$ cat src/rtl/useq_pkg.sv
// Shared types and constants for the microsequencer controller and its loop counter.
package useq_pkg;

    localparam int USEQ_ROM_ADDR_W = 8;
    localparam int USEQ_LOOP_W     = 6;
    localparam int USEQ_MAX_UOPS   = 64;
    localparam int USEQ_ROM_ROWS   = 1 << USEQ_ROM_ADDR_W;

    typedef logic [USEQ_ROM_ADDR_W-1:0] t_rom_addr;

    localparam t_rom_addr USEQ_ROM_FIRST = '0;
    localparam t_rom_addr USEQ_ROM_LAST  = '1;

    typedef enum logic {
        USEQ_IDLE  = 1'b0,
        USEQ_FETCH = 1'b1
    } t_useq_fsm;

    typedef struct packed {
        logic                   eom;
        logic                   jmp;
        logic                   loop;
        logic                   ldcnt;
        t_rom_addr              tgt;
        logic [USEQ_LOOP_W-1:0] cnt;
    } t_useq_ctl;

endpackage

$ cat src/rtl/useq_loop_cnt.sv
// Loop counter for ucode flows: cleared on flow entry, loaded by ldcnt rows, decremented by taken loops.
module useq_loop_cnt #(
    parameter int W = 6
) (
    input  logic         clk,
    input  logic         reset,
    input  logic         clr,
    input  logic         load,
    input  logic [W-1:0] load_val,
    input  logic         dec,
    output logic [W-1:0] cnt,
    output logic         zero
);

    // Load takes priority over decrement so an ldcnt row always sets a fresh count.
    always_ff @(posedge clk) begin
        if (reset || clr) begin
            cnt <= '0;
        end else if (load) begin
            cnt <= load_val;
        end else if (dec) begin
            cnt <= cnt - 1'b1;
        end
    end

    assign zero = (cnt == '0);

endmodule

$ cat src/rtl/useq_ctl.sv
// Microsequencer controller: takes decode traps into the ucode ROM and walks the flow one uop per cycle.
module useq_ctl
    import useq_pkg::*;
#(
    parameter int ROM_ADDR_W = USEQ_ROM_ADDR_W,
    parameter int LOOP_W     = USEQ_LOOP_W,
    parameter int MAX_UOPS   = USEQ_MAX_UOPS
) (
    input  logic                  clk,
    input  logic                  reset,
    input  logic                  nuke_rb1,
    input  logic                  trap_valid_de1,
    input  logic [ROM_ADDR_W-1:0] trap_addr_de1,
    output logic                  trap_ready_uc0,
    input  logic                  rename_ready_rn0,
    output logic [ROM_ADDR_W-1:0] rom_addr_uc0,
    input  logic                  rom_eom_uc0,
    input  logic                  rom_jmp_uc0,
    input  logic                  rom_loop_uc0,
    input  logic                  rom_ldcnt_uc0,
    input  logic [ROM_ADDR_W-1:0] rom_tgt_uc0,
    input  logic [LOOP_W-1:0]     rom_cnt_uc0,
    output logic                  uop_valid_uc0,
    output logic                  active_uc0,
    output logic                  err_uc0
);

    localparam int NUOPS_W = $clog2(MAX_UOPS) + 1;

    t_useq_fsm             state;
    t_useq_ctl             row;
    logic [ROM_ADDR_W-1:0] pc;
    logic [ROM_ADDR_W-1:0] pc_next;
    logic [NUOPS_W-1:0]    nuops;
    logic                  err;
    logic [LOOP_W-1:0]     cnt;
    logic                  cnt_zero;
    logic                  accept;
    logic                  advance;
    logic                  loop_taken;
    logic                  pc_wrap;
    logic                  watchdog;

    assign row = '{eom:   rom_eom_uc0,
                   jmp:   rom_jmp_uc0,
                   loop:  rom_loop_uc0,
                   ldcnt: rom_ldcnt_uc0,
                   tgt:   t_rom_addr'(rom_tgt_uc0),
                   cnt:   USEQ_LOOP_W'(rom_cnt_uc0)};

    assign trap_ready_uc0 = (state == USEQ_IDLE) && rename_ready_rn0 && !nuke_rb1;
    assign accept         = trap_valid_de1 && trap_ready_uc0;
    assign uop_valid_uc0  = (state == USEQ_FETCH) && !nuke_rb1;
    assign active_uc0     = uop_valid_uc0;
    assign advance        = uop_valid_uc0 && rename_ready_rn0;
    assign rom_addr_uc0   = pc;
    assign err_uc0        = err;

    assign loop_taken = row.loop && !cnt_zero;
    assign watchdog   = (nuops == NUOPS_W'(MAX_UOPS - 1)) && !row.eom;

    // A loop row outranks a jump on the same row, even when it falls through.
    always_comb begin
        pc_wrap = 1'b0;
        if (loop_taken || (row.jmp && !row.loop)) begin
            pc_next = ROM_ADDR_W'(row.tgt);
        end else begin
            pc_next = pc + 1'b1;
            pc_wrap = &pc;
        end
    end

    useq_loop_cnt #(.W(LOOP_W)) u_loop_cnt (
        .clk      (clk),
        .reset    (reset),
        .clr      (accept),
        .load     (advance && row.ldcnt),
        .load_val (LOOP_W'(row.cnt)),
        .dec      (advance && !row.eom && loop_taken && !row.ldcnt),
        .cnt      (cnt),
        .zero     (cnt_zero)
    );

    // Nuke beats everything; eom leaves pc on the last row so the next trap simply reloads it.
    always_ff @(posedge clk) begin
        if (reset) begin
            state <= USEQ_IDLE;
            pc    <= ROM_ADDR_W'(USEQ_ROM_FIRST);
            nuops <= '0;
            err   <= 1'b0;
        end else if (nuke_rb1) begin
            state <= USEQ_IDLE;
        end else if (accept) begin
            state <= USEQ_FETCH;
            pc    <= trap_addr_de1;
            nuops <= '0;
        end else if (advance) begin
            nuops <= nuops + 1'b1;
            if (row.eom) begin
                state <= USEQ_IDLE;
            end else begin
                pc <= pc_next;
                if (pc_wrap || watchdog) begin
                    err <= 1'b1;
                end
                if (watchdog) begin
                    state <= USEQ_IDLE;
                end
            end
        end
    end

    // A loop row that also reloads the counter has no defined iteration count.
    assert property (@(posedge clk) disable iff (reset)
        !(uop_valid_uc0 && rom_loop_uc0 && rom_ldcnt_uc0));

endmodule

$ cat config.mk
export PLATFORM = ihp-sg13g2
export DESIGN_NAME = useq_ctl
export DESIGN_NICKNAME = d
export VERILOG_FILES = /design/src/rtl/useq_pkg.sv /design/src/rtl/useq_loop_cnt.sv /design/src/rtl/useq_ctl.sv
export SDC_FILE = /design/constraint.sdc
export NUM_CORES = 1
export LEC_CHECK = 0
export ABC_AREA = 1
export BUFFER_PORTS_ARGS = -buffer_cell sg13g2_buf_2
export CORE_MARGIN = 17
export CORE_UTILIZATION = 44
export DETAILED_ROUTE_END_ITERATION = 7
export PLACE_DENSITY = 0.64
export SLEW_MARGIN = 20
export SYNTH_ARGS = -nofsm -noshare
export SYNTH_HDL_FRONTEND = slang
export SYNTH_HIERARCHICAL = 1
export SYNTH_SLANG_ARGS = --single-unit
$ cat constraint.sdc
create_clock -name clk -period 1.5 [get_ports clk]
set_input_delay 0.225 -clock clk [delete_from_list [all_inputs] [get_ports clk]]
set_output_delay 0.225 -clock clk [all_outputs]
set_load 0.01 [all_outputs]
-- Word level (Yosys, flattened, before mapping)
Cells that the tools add are included.
Widths: inputs -> output; s select.
- add/sub/neg operators: 3
- equality and inequality tests: 2
- mux-type cells: 13
- bitwise gates (word level): 4
- reductions and logical operators: 30
- operators by type and width (cell ; number):
    $mux 8 ; 4
    $mux 7 ; 2
    $logic_and 1x1->1 ; 12
    $mux 6 ; 2
    $add 8x1->8 const B ; 1
    $reduce_and 8->1 ; 1
    $add 7x1->7 const B ; 1
    $eq 7x6->1 const B ; 1
    $logic_not 6->1 ; 1
    $sub 6x1->6 const B ; 1
    $logic_not 1->1 ; 5
    $mux 1 ; 5
    $reduce_and 5->1 ; 1
    $not 1->1 ; 4
    $reduce_and 2->1 ; 2
    $reduce_bool 2->1 ; 2
    $logic_or 1x1->1 ; 3
    $reduce_and 3->1 ; 1
    $reduce_bool 3->1 ; 1
    $ne 2x1->1 const B ; 1
    $reduce_or 2->1 ; 1
- register bits after elaboration: 23
- output and inout bits: 12

-- Longest topological paths before layout
Gate-level depths: netlist of the first run.
- depth after elaboration: 8
- gate-level depth with buffers: 10
- mapped depth without buffers: 10

-- Modules after synthesis
The synthesis of the first run kept the hierarchy.
- by module, submodules not included (module ; times used ; cells an instance ; area each (um^2)):
    useq_ctl ; 1 ; 142 ; 1963.1
    useq_loop_cnt ; 1 ; 49 ; 689.3

-- Worst setup path after synthesis of the first run
Ideal clock, no wire load.
- kind: in2reg
- start point: input port rename_ready_rn0
- end point: register u_loop_cnt.cnt[0]
- setup time: 0.123 ns
- arrival time: 1.068 ns
- required time: 1.377 ns
- path slack: 0.310 ns
- stages: 9
- path buffers: 0
- path through: inv_4 -> nor2_2 -> nand2_2 -> nor2_2 -> inv_1 -> nor4_1 -> nor2b_2 -> a221oi_1 -> nor2_1
- cells in the longest elaborated chain, start to end: 5
- elaborated cells between the ends (all ways): 11
- RTL lines (what ; line ; RTL):
    start, declared ; useq_ctl.sv:15 ; input logic rename_ready_rn0,
    $logic_and 1x1->1 ; useq_ctl.sv:55 ; assign advance = uop_valid_uc0 && rename_ready_rn0;
    $logic_and 1x1->1 (3 in a row) ; useq_ctl.sv:79 ; .dec (advance && !row.eom && loop_taken && !row.ldcnt),
    $reduce_bool 2->1 (no source line) ; n/a ;
    end signal, assigned ; useq_loop_cnt.sv:20 ; cnt <= load_val;
    end signal, assigned ; useq_loop_cnt.sv:22 ; cnt <= cnt - 1'b1;
    end, declared ; useq_loop_cnt.sv:11 ; output logic [W-1:0] cnt,
Several ways; a longest one is shown, not always the timed one.
A chain may end at the register's enable or synchronous reset.

-- Worst setup path in the final report of the first run
- start point: register u_loop_cnt.cnt[0]
- end point: register pc[1] (netlist: rom_addr_uc0[1])
- cells in the longest elaborated chain, start to end: 8
- RTL lines (what ; line ; RTL):
    $logic_not 6->1 ; useq_loop_cnt.sv:26 ; assign zero = (cnt == '0);
    named net cnt_zero ; useq_ctl.sv:37 ; logic cnt_zero;
    $logic_not 1->1 ; useq_ctl.sv:59 ; assign loop_taken = row.loop && !cnt_zero;
    $logic_and 1x1->1 ; useq_ctl.sv:59 ;
    $logic_or 1x1->1 ; useq_ctl.sv:65 ; if (loop_taken || (row.jmp && !row.loop)) begin
    $mux 8 ; useq_ctl.sv:65 ;
    $mux 8 ; useq_ctl.sv:99 ; if (row.eom) begin
    $mux 8 ; useq_ctl.sv:97 ; end else if (advance) begin
    $mux 8 ; useq_ctl.sv:93 ; end else if (accept) begin
    end signal, assigned ; useq_ctl.sv:88 ; pc <= ROM_ADDR_W'(USEQ_ROM_FIRST);
    end signal, assigned ; useq_ctl.sv:95 ; pc <= trap_addr_de1;
    end signal, assigned ; useq_ctl.sv:102 ; pc <= pc_next;
    end, declared ; useq_ctl.sv:32 ; logic [ROM_ADDR_W-1:0] pc;
The timed path passes the listed nets, and every way through them passes these cells. The select of a mux whose other input is x is not followed.

==> results.md, run 1 <==
* Most area-consuming cells after synthesis: dfrbpq_1, a21oi_1, nand2_1
* Inserted Clock Buffers at 5
* Row Count at 20
* Ys Warns at 4
* CP Cell Sequence: nor3_2, nand4_1, inv_1, nand2_1, o21ai_1, inv_1, a21oi_1, nor2_1, a221oi_1, nor2_1
* Max layer used: Metal4
* Compound-Gate Fraction of Synth Area at 18.0%
* Layout Skew at about 0.0038 ns
* Die Wd at approximately 110 um
* Share of cells above drive strength 1 at between 20 and 25%
* # port buffers at 42
* Crit end category: flip-flop
* Fmax achieved at 736 MHz
* Fillers at 366
* Metal4 wire length at 78 um
* CORE AREA at 5840 sq um
* Antenna Nets Post-Route at 0
* Slew HR at 89.5%
* Final hold violations at 0
* Period utilisation layout at 90.6%
* Initial antenna violation count at 0
* Seq/Total Area, Yosys at 42.5%
* Wire per inst at 18.9 um
* Clock sink count at 23
* Final Max Slew Viols at 0
* RSZ-0062 raised after global routing: no
* Drt first pass iters at 4
* Worst VDD drop at between 6 and 7 mV
* Vias at 1385
* Most frequent cells after synthesis: nand2_1, dfrbpq_1, inv_1, a21oi_1, nor2_1
* Main combinational cell family by area after synthesis: simple AND/OR/NAND/NOR gates
* Area share of the largest cell type after synthesis at between 40% and 50%
* H-tree level count at 2
* Synth Register Bits at 23
* Crit path DAT at 1.43 ns
* Sequential Area at 1130 sq um
* Synthesized area per cell at between 10 and 15 sq um
* Mux contribution to synthesized area at 0%
* Hold crit path type: in -> reg
* DRT iter0 DRCs at 47
* Wl on Metal2 at 2750 um
* Multi-input logic area at 1270 sq um
* Post-synthesis cell count at 191
* Via/cell ratio at 5.23
* Mapped Area at 2650 sq um
* Metal3 WL at ~2200 um
* Final nets at 297
* Initial Utilization at 45.4%
* Residual DRC at 0
* CP required at 1.57 ns
* Placed cell areas at 3140 sq um
* Crit start category: flip-flop
* Final Power at around 1.2 mW
* Yosys cell types at 28
* Post-detail-place hpwl at 4090 um
* Well Taps at 0
* IO Count at 43
* Simple-gate share of the synthesized area at 28.3%
* Most numerous cell in the Yosys netlist: nand2_1
* # setup viols final at 0
* CTS root buf: buf_4
* Status: completed
* Max-fanout violation count at 0
* Design area at 3260 sq um
* Minimum clock period at 1.36 ns
* Tot GR Track Use at 5.71%
* Vias in the first global route at 1427
* CTS tree: built
* CP max stage delay at ~0.21 ns
* Critical-path maximum fanout at 6
* Die area at 12500 sq um
* Deepest clock path buffer count at 2
* CP max-delay cell: dfrbpq_1
* Synthesis-to-layout area growth at 22.7%
* Xor-xnor portion of the synthesized cell area at between 1.5 and 2%
* Clock-pin slew on the worst setup and hold paths at around 0.050 ns
* Pin count of the biggest net entering global routing at 9
* Total negative slack at 0 ns
* Clock Latency Late Sink at 0.19 ns
* Setup CP Type: reg -> reg
* Die Height at 112 um
* Pin slew with the least headroom to its limit at between 0.2 and 0.3 ns
* CTS Hold Bufs at 0
* GRT overflow at 0
* Main synth FF type: dfrbpq_1
* DRT Wirelength at 5000 um
* Gpl congestion at 0.531
* Synth area leader: dfrbpq_1
* Power Dens Cells at 371 nW/um^2
* LEAKAGE at 170 nW
* MaxCap Viol Count at 0
* Ant diodes at 0
* First-pass GRT wire length at 7990 um
* Flop-to-flop setup slack at between 0.1 and 0.15 ns
## kinds of logic (layout without fill, tap and decap cells)
group / Yosys count / after routing
AND/OR/NAND/NOR: 85 / 85
AO/OA/AOI/OAI: 47 / 47
buffers and inverters: 31 / 84
flip-flops: 23 / 23
XOR/XNOR: 3 / 3
other: 2 / 23
## timing repair
action | in CTS | in global routing
endpoints found under the setup margin | 0 | 4
resized for setup | 0 | 2
setup buffers | 0 | 4
## placed cells by master (no fill, tap or decap), drive strengths merged
cell	n
nand2	27
xnor2	3
dfrbpq	23
a22oi	8
nand4	4
nand3	7
a21o	1
nor2	18
nand3b	1
a21oi	23
tiehi	23
a221oi	3
nor3	11
nor2b	7
inv	26
nor4	1
buf	58
or2	3
nand2b	6
o21ai	12
## state kept, by name, summed over array words and instances (netlist names)
register / count
nuops: 7
u_loop_cnt/cnt: 6
state: 1
rom_addr_uc0: 8
err_uc0: 1
## routing by layer
| layer | vias to the layer above | global-route usage, % |
|---|---|---|
| Metal3 | 20 | 9.35 |
| Metal1 | 783 | - |
| Metal2 | 582 | 14.1 |
| Metal5 | - | 0 |
| Metal4 | 0 | 0 |
## path summary, 6_finish.rpt
path	end	cells after the start	startpoint
setup / recovery	rom_addr_uc0[1]	10	u_loop_cnt/cnt[0]
hold / removal	rom_addr_uc0[7]	3	trap_addr_de1[7]
setup reg to reg	rom_addr_uc0[1]	10	u_loop_cnt/cnt[0]
hold reg to reg	err_uc0	2	err_uc0
## through the flow
| step | hold WS, ns | util (%) | std cells | setup WS [ns] |
|---|---|---|---|---|
| 6_report | 0.245 | 55.7 | 265 | 0.141 |
| 5_1_grt | 0.257 | 55.7 | 265 | 0.00174 |
| 4_1_cts | 0.242 | 55.2 | 261 | 0.139 |
| 3_5_place_dp | 0.304 | 53.8 | 255 | 0.145 |
| 3_3_place_gp | 0.301 | 53.8 | 255 | 0.153 |
| 2_1_floorplan | 0.278 | - | 212 | 0.310 |
## worst max-delay path, delay by kind of cell (launching register included)
family          cells  cell delay (ns)
buf+inv             2             0.25
compound gates      3             0.31
flops               1             0.21
simple gates        5             0.47
## power by group
| group | total [mW] | internal (mW) | switching (mW) |
|---|---|---|---|
| registers | 0.848 | 0.840 | 0.00778 |
| logic | 0.105 | 0.0484 | 0.0564 |
| clock network | 0.256 | 0.125 | 0.131 |
## cell type report
type / instances / share of cell area, %
inverters: 25 / 4.52
multi-input cells: 135 / 39.0
tie cells: 23 / 5.13
repair buffers: 53 / 14.3
clock inverters: 1 / 0.167
flip-flops and latches: 23 / 34.6
clock buffers: 5 / 2.23
No activity file was read; power rests on OpenSTA's default activity.
==> run 2: changes to the inputs <==
Settings changed: PLACE_DENSITY 0.64 to 0.65, RECOVER_POWER set to 100, SYNTH_HIERARCHICAL 1 to unset.
==> run 2 against run 1 <==
Effect of this change: critical path depth is 2 lower; non-clock buffer count shrank 5; synthesized cell count increased by 1.0%; synthesized area down 1.4%; power down 0.28%; flip-flop and latch count unchanged; critical endpoint is now u_loop_cnt.cnt[2].
==> results.md, run 2 <==
* # setup viols final at 0 (unchanged)
* IO Count at 43 (unchanged)
* Ant diodes at 0 (unchanged)
* Vias in the first global route at 1358 (-4.8%)
* CTS Hold Bufs at 0 (unchanged)
* Placed cells at 260 (+2.0%)
* CTS root buf: buf_4
* Cell Count, Final, Fillers Out at 266 (+0.38%)
* Synth area leader: dfrbpq_1
* Setup CP Type: reg -> reg
* CP required at 1.57 ns (about the same)
* Total negative slack at 0 ns (unchanged)
* Synth Register Bits at 23 (unchanged)
* DRT Wirelength at 4890 um (-2.3%)
* Metal4 wire length at 75 um (-3.8%)
* Vias at 1368 (-1.2%)
* Most area-consuming cells after synthesis: dfrbpq_1, a21oi_1, o21ai_1
* Synthesis-to-layout area growth at 22.5%
* Crit start category: flip-flop
* Die area at 12300 sq um (-0.96%)
* Yosys cell types at 22 (-21%)
* Initial Utilization at 47.4% (+2.0 points)
* Crit path DAT at 1.39 ns (-0.04 ns)
* Ys Warns at 1 (-3)
* Pin slew with the least headroom to its limit at 0.289 ns (+0.0245 ns)
* Gpl congestion at 0.465 (-12%)
* Routing usage on Metal4 at 0% (unchanged)
* Post-detail-place hpwl at 4070 um (-0.46%)
* Inserted Clock Buffers at 5 (unchanged)
* RSZ-0062 raised after global routing: no
* Most frequent cells in the layout: buf_2, a21oi_1, nand2_1
* H-tree level count at 2 (unchanged)
* LEAKAGE at 151 nW (-11%)
* Path depth of the worst reg2reg path at 8 (-2)
* Metal2 Usage GRT at 15.1% (+1.0 points)
* Pin count of the biggest net entering global routing at 9 (unchanged)
* Die Height at 111 um (-0.48%)
* MaxCap Viol Count at 0 (unchanged)
* Via/cell ratio at 5.14 (-1.6%)
* Share of cells above drive strength 1 at 18.0% (-6.5 points)
* Clock sink count at 23 (unchanged)
* Critical-path maximum fanout at 6 (unchanged)
* Period utilisation layout at 87.8% (-2.8 points)
* Worst hold path depth at 2 (-1)
* GRT overflow at 0 (unchanged)
* Die Wd at 111 um (-0.48%)
* Synthesized area per cell at 13.6 sq um (-2.4%)
* Most numerous cell in the Yosys netlist: a21oi_1
* Clock-pin slew on the worst setup and hold paths at 0.04 ns (about the same)
* Post-synthesis cell count at 193 (+1.0%)
* Metal3 WL at 2000 um (-8.0%)
* Wl on Metal2 at 2810 um (+2.2%)
* Final hold violations at 0 (unchanged)
* GRT Max-Usage Layer: Metal2
* Fmax achieved at 759 MHz (+3.1%)
* Mapped Area at 2620 sq um (-1.4%)
* Wire per inst at 18.4 um (-2.7%)
* Initial antenna violation count at 0 (unchanged)
* Max reg flops at 8 (unchanged)
* CTS resizes at 0 (unchanged)
* Antenna Nets Post-Route at 0 (unchanged)
* Commonest non-fill, non-tap cell in the layout: buf_2
* Seq/Total Area, Yosys at 43.1% (+0.59 points)
* Setup Fix Bufs, Post-CTS at 0 (unchanged)
* # port buffers at 42 (unchanged)
* Drt first pass iters at 4 (unchanged)
* Final Max Slew Viols at 0 (unchanged)
* Power Dens Cells at 376 nW/um^2 (+1.3%)
* GRT Metal3 Usage at 8.53% (-0.82 points)
* Main synth FF type: dfrbpq_1
* Status: completed
* Clock Latency Late Sink at 0.19 ns (about the same)
* Layout Skew at 0.00550 ns (+0.00166 ns)
* Most frequent cells after synthesis: a21oi_1, dfrbpq_1, nand2_1, o21ai_1, inv_1
* CORE AREA at 5520 sq um (-5.6%)
* Worst VDD drop at 3.15 mV (-52%)
* Area share of the largest cell type after synthesis at 43.1% (+0.59 points)
* Final Power at 1.21 mW (-0.28%)
* Row Count at 19 (-5.0%)
* Well Taps at 0 (unchanged)
* CTS tree: built
* Tot GR Track Use at 5.71% (-0.0077 points)
* First-pass GRT wire length at 7890 um (-1.3%)
* Hold crit path type: in -> reg
* Slew HR at 88.5% (-0.98 points)
* Max-fanout violation count at 0 (unchanged)
* Minimum clock period at 1.32 ns (-0.0413 ns)
* Deepest clock path buffer count at 2 (unchanged)
* Crit end category: flip-flop
* DRT iter0 DRCs at 58 (+23%)
* Final nets at 298 (+0.34%)
* Residual DRC at 0 (unchanged)
-- run 2: worst paths after layout --
kind | from | end | slack (ns)
setup / recovery | u_loop_cnt.cnt[0] | u_loop_cnt.cnt[2] | 0.18
hold / removal | nuke_rb1 | state | 0.18
setup reg to reg | u_loop_cnt.cnt[0] | u_loop_cnt.cnt[2] | 0.18
hold reg to reg | err_uc0 | err_uc0 | 0.30
-- run 2: cells by family after synthesis --
| logic type | synth area share (%) |
|---|---|
| AO/OA/AOI/OAI | 18.5 |
| XOR/XNOR | 4.44 |
| buffers and inverters | 6.87 |
| flip-flops | 43.1 |
| other | 0.277 |
| AND/OR/NAND/NOR | 26.8 |
-- run 2: worst max-delay path, stage by stage (launching register included) --
cell,delay (ns)
dfrbpq_1,0.21
nor3_2,0.14
nand4_1,0.15
nand2_1,0.15
nor2_1,0.09
nor2_1,0.22
inv_4,0.08
o21ai_1,0.09
a21oi_1,0.05
-- run 2: metrics by stage --
stage | utilization, % | setup slack (ns) | hold slack [ns] | area [sq um]
6_report | 58.1 | 0.183 | 0.182 | 3200
5_1_grt | 58.1 | 0.0681 | 0.176 | 3200
3_5_place_dp | 57.5 | 0.191 | 0.300 | 3170
4_1_cts | 58.9 | 0.236 | 0.180 | 3250
3_3_place_gp | 57.5 | 0.202 | 0.299 | 3170
2_1_floorplan | - | 0.434 | 0.281 | 2780
-- run 2: routing by layer --
layer	vias up	share of wire, %
Metal4	0	1.5
Metal1	782	-
Metal2	568	58
Metal5	-	0
Metal3	18	41
-- run 2: power breakdown --
| group | internal, mW | switching (mW) |
|---|---|---|
| clock | 0.125 | 0.136 |
| sequential | 0.839 | 0.00582 |
| combinational | 0.0436 | 0.0559 |
| total | 1.01 | 0.197 |
-- run 2: final cells by class --
| class | instances | area [sq um] |
|---|---|---|
| Fill cell | 344 | 2310 |
| Multi-Input combinational cell | 142 | 1280 |
| Sequential cell | 23 | 1130 |
| Timing Repair Buffer | 48 | 406 |
| Tie cell | 23 | 167 |
| Inverter | 24 | 149 |
| Clock buffer | 5 | 72.6 |
| Clock inverter | 1 | 5.44 |
==> run 3: changes to the inputs <==
Settings changed: CORE_UTILIZATION 44 to 50, PLACE_DENSITY 0.65 to 0.73.
==> run 3 against run 2 <==
Effect of this change: sequential share of layout area fell by 0.099 points; non-clock buffer count fell by 1; via count fell by 0.15%; die area fell by 8.4%; flip-flop and latch count did not move; final area rose by 0.28%; critical path type unchanged.
==> results.md, run 3 (same netlist as run 2, synthesis figures left out) <==
* Status: completed
* # setup viols final at 0 (unchanged)
* Hold crit path type: in -> reg
* Final nets at 297 (-0.34%)
* Worst hold path depth at 2 (unchanged)
* CTS root buf: buf_4
* Flop-to-flop setup slack at 0.21 ns (+0.02 ns)
* Row Count at 18 (-1)
* Setup Fix Bufs, Post-CTS at 0 (unchanged)
* Synthesis-to-layout area growth at 22.8%
* Die Height at 106 um (-4.3%)
* Crit path DAT at 1.37 ns (-0.02 ns)
* Final worst setup slack at 0.207 ns (+0.0244 ns)
* Clock Latency Late Sink at 0.19 ns (about the same)
* Residual DRC at 0 (unchanged)
* H-tree level count at 2 (unchanged)
* Wire per inst at 18.4 um (+0.42%)
* CORE AREA at 4900 sq um (-11%)
* Via/cell ratio at 5.15 (+0.23%)
* Fillers at 283 (-18%)
* Pin slew with the least headroom to its limit at 0.343 ns (+0.0546 ns)
* Total negative slack at 0 ns (unchanged)
* Vias in the first global route at 1415 (+4.2%)
* Fmax achieved at 773 MHz (+1.9%)
* Clock sink count at 23 (unchanged)
* R2r startpoint: u_loop_cnt.cnt[0]
* Path depth of the worst reg2reg path at 8 (unchanged)
* Well Taps at 0 (unchanged)
* Power Dens Cells at 376 nW/um^2 (about the same)
* RSZ-0062 raised after global routing: no
* Ant diodes at 0 (unchanged)
* Switching part of the total power at 16.5% (+0.18 points)
* Final hold violations at 0 (unchanged)
* Crit start category: flip-flop
* Tot GR Track Use at 6.40% (+0.69 points)
* Power share of the sequential group at 69.9% (-0.2 points)
* Max reg flops at 8 (unchanged)
* Most frequent cells in the layout: buf_2, a21oi_1, nand2_1, dfrbpq_1, tiehi
* GRT overflow at 0 (unchanged)
* Initial antenna violation count at 0 (unchanged)
* First-pass GRT wire length at 8060 um (+2.1%)
* Clock network power share at 21.8% (+0.2 points)
* Inserted Clock Buffers at 5 (unchanged)
* Deepest clock path buffer count at 2 (unchanged)
* Hold Startpoint: nuke_rb1
* Pin count of the biggest net entering global routing at 9 (unchanged)
* Critical-path maximum fanout at 6 (unchanged)
* CP required at 1.58 ns (about the same)
* Post-detail-place hpwl at 4010 um (-1.6%)
* Layout Skew at 0.00443 ns (-0.00107 ns)
* Period utilisation layout at 86.2% (-1.6 points)
* Commonest non-fill, non-tap cell in the layout: buf_2
* Psw at 0.200 mW (+1.4%)
* CTS resizes at 0 (unchanged)
* Minimum clock period at 1.29 ns (-0.0244 ns)
* Die Wd at 106 um (-4.3%)
* Slew HR at 86.3% (-2.2 points)
* # port buffers at 42 (unchanged)
* Setup CP Type: reg -> reg
* LEAKAGE at 115 nW (-24%)
* MaxCap Viol Count at 0 (unchanged)
* Gpl congestion at 0.472 (+1.4%)
* CTS Hold Bufs at 0 (unchanged)
* Clock-pin slew on the worst setup and hold paths at 0.05 ns (about the same)
* Pre-CTS WS at 0.205 ns (+0.0142 ns)
* Drt first pass iters at 4 (unchanged)
* Max-fanout violation count at 0 (unchanged)
* Comb power frac at 8.3% (about the same)
* Antenna Nets Post-Route at 0 (unchanged)
* Share of cells above drive strength 1 at 18.9% (+0.82 points)
* Die area at 11300 sq um (-8.4%)
* Hold EP: state
* IO Count at 43 (unchanged)
* Crit end category: flip-flop
* Vias at 1366 (-0.15%)
* Internal at 1.01 mW (about the same)
* R2r endpoint: u_loop_cnt.cnt[4]
* Initial Utilization at 53.4% (+6.0 points)
* DRT iter0 DRCs at 105 (+81%)
* Final Max Slew Viols at 0 (unchanged)
* Worst VDD drop at 4.03 mV (+28%)
* CTS tree: built
* DRT Wirelength at 4890 um (about the same)
* Crit path from: u_loop_cnt.cnt[0]
[run 3: cell types whose count changed in the layout (fill, tap and decap cells not counted), sizes merged]
cell  delta
buf      -1
[run 3: per-layer routing]
metal / up-vias / GRT usage (%) / wire length [um]
Metal3: 14 / 9.56 / 2100
Metal4: 0 / 0 / 81
Metal5: - / 0 / 0
Metal2: 569 / 16.9 / 2700
Metal1: 783 / - / -
[run 3: cell type report]
| cell class | instances | area (sq um) | share of cell area (%) |
|---|---|---|---|
| timing repair buffer | 47 | 405 | 12.6 |
| clock inverter | 1 | 5.44 | 0.169 |
| sequential | 23 | 1130 | 35.1 |
| inverter | 24 | 149 | 4.63 |
| multi-input combinational | 142 | 1290 | 40.1 |
| tie | 23 | 167 | 5.19 |
| clock buffer | 5 | 72.6 | 2.26 |
[run 3: how the worst max path moves through the flow]
stage / endpoint / cells past startpoint
after floorplan: err_uc0 / 8
after global placement: u_loop_cnt.cnt[2] / 10
after detailed placement: u_loop_cnt.cnt[4] / 10
after CTS: rom_addr_uc0[3] / 8
after global routing: rom_addr_uc0[2] / 8
final: u_loop_cnt.cnt[4] / 8
[run 3: power by group through the flow]
| stage | Sequential (mW) | Clock, mW | Combinational [mW] |
|---|---|---|---|
| after global placement | 0.857 | 0 | 0.103 |
| after global routing | 0.845 | 0.294 | 0.114 |
| after detailed placement | 0.857 | 0 | 0.102 |
| final | 0.845 | 0.263 | 0.101 |
| after CTS | 0.845 | 0.273 | 0.103 |
| after floorplan | 0.857 | 0 | 0.0537 |
[run 3: critical path: stages, from the launching register on]
cell	delay, ns
dfrbpq_1	0.22
nor3_2	0.14
nand4_1	0.18
nand2_2	0.11
nor2_1	0.09
nor2_1	0.22
inv_4	0.08
o21ai_1	0.09
a21oi_1	0.05
[run 3: metrics by stage]
stage / power [mW] / util, % / cells / hold WS [ns] / cell area (sq um)
finish: 1.21 / 65.6 / 265 / 0.175 / 3210
CTS: 1.22 / 66.3 / 265 / 0.173 / 3250
floorplan: 0.911 / - / 215 / 0.281 / 2780
global route: 1.25 / 65.6 / 265 / 0.176 / 3210
global placement: 0.960 / 64.7 / 259 / 0.288 / 3170
detailed placement: 0.959 / 64.7 / 259 / 0.289 / 3170
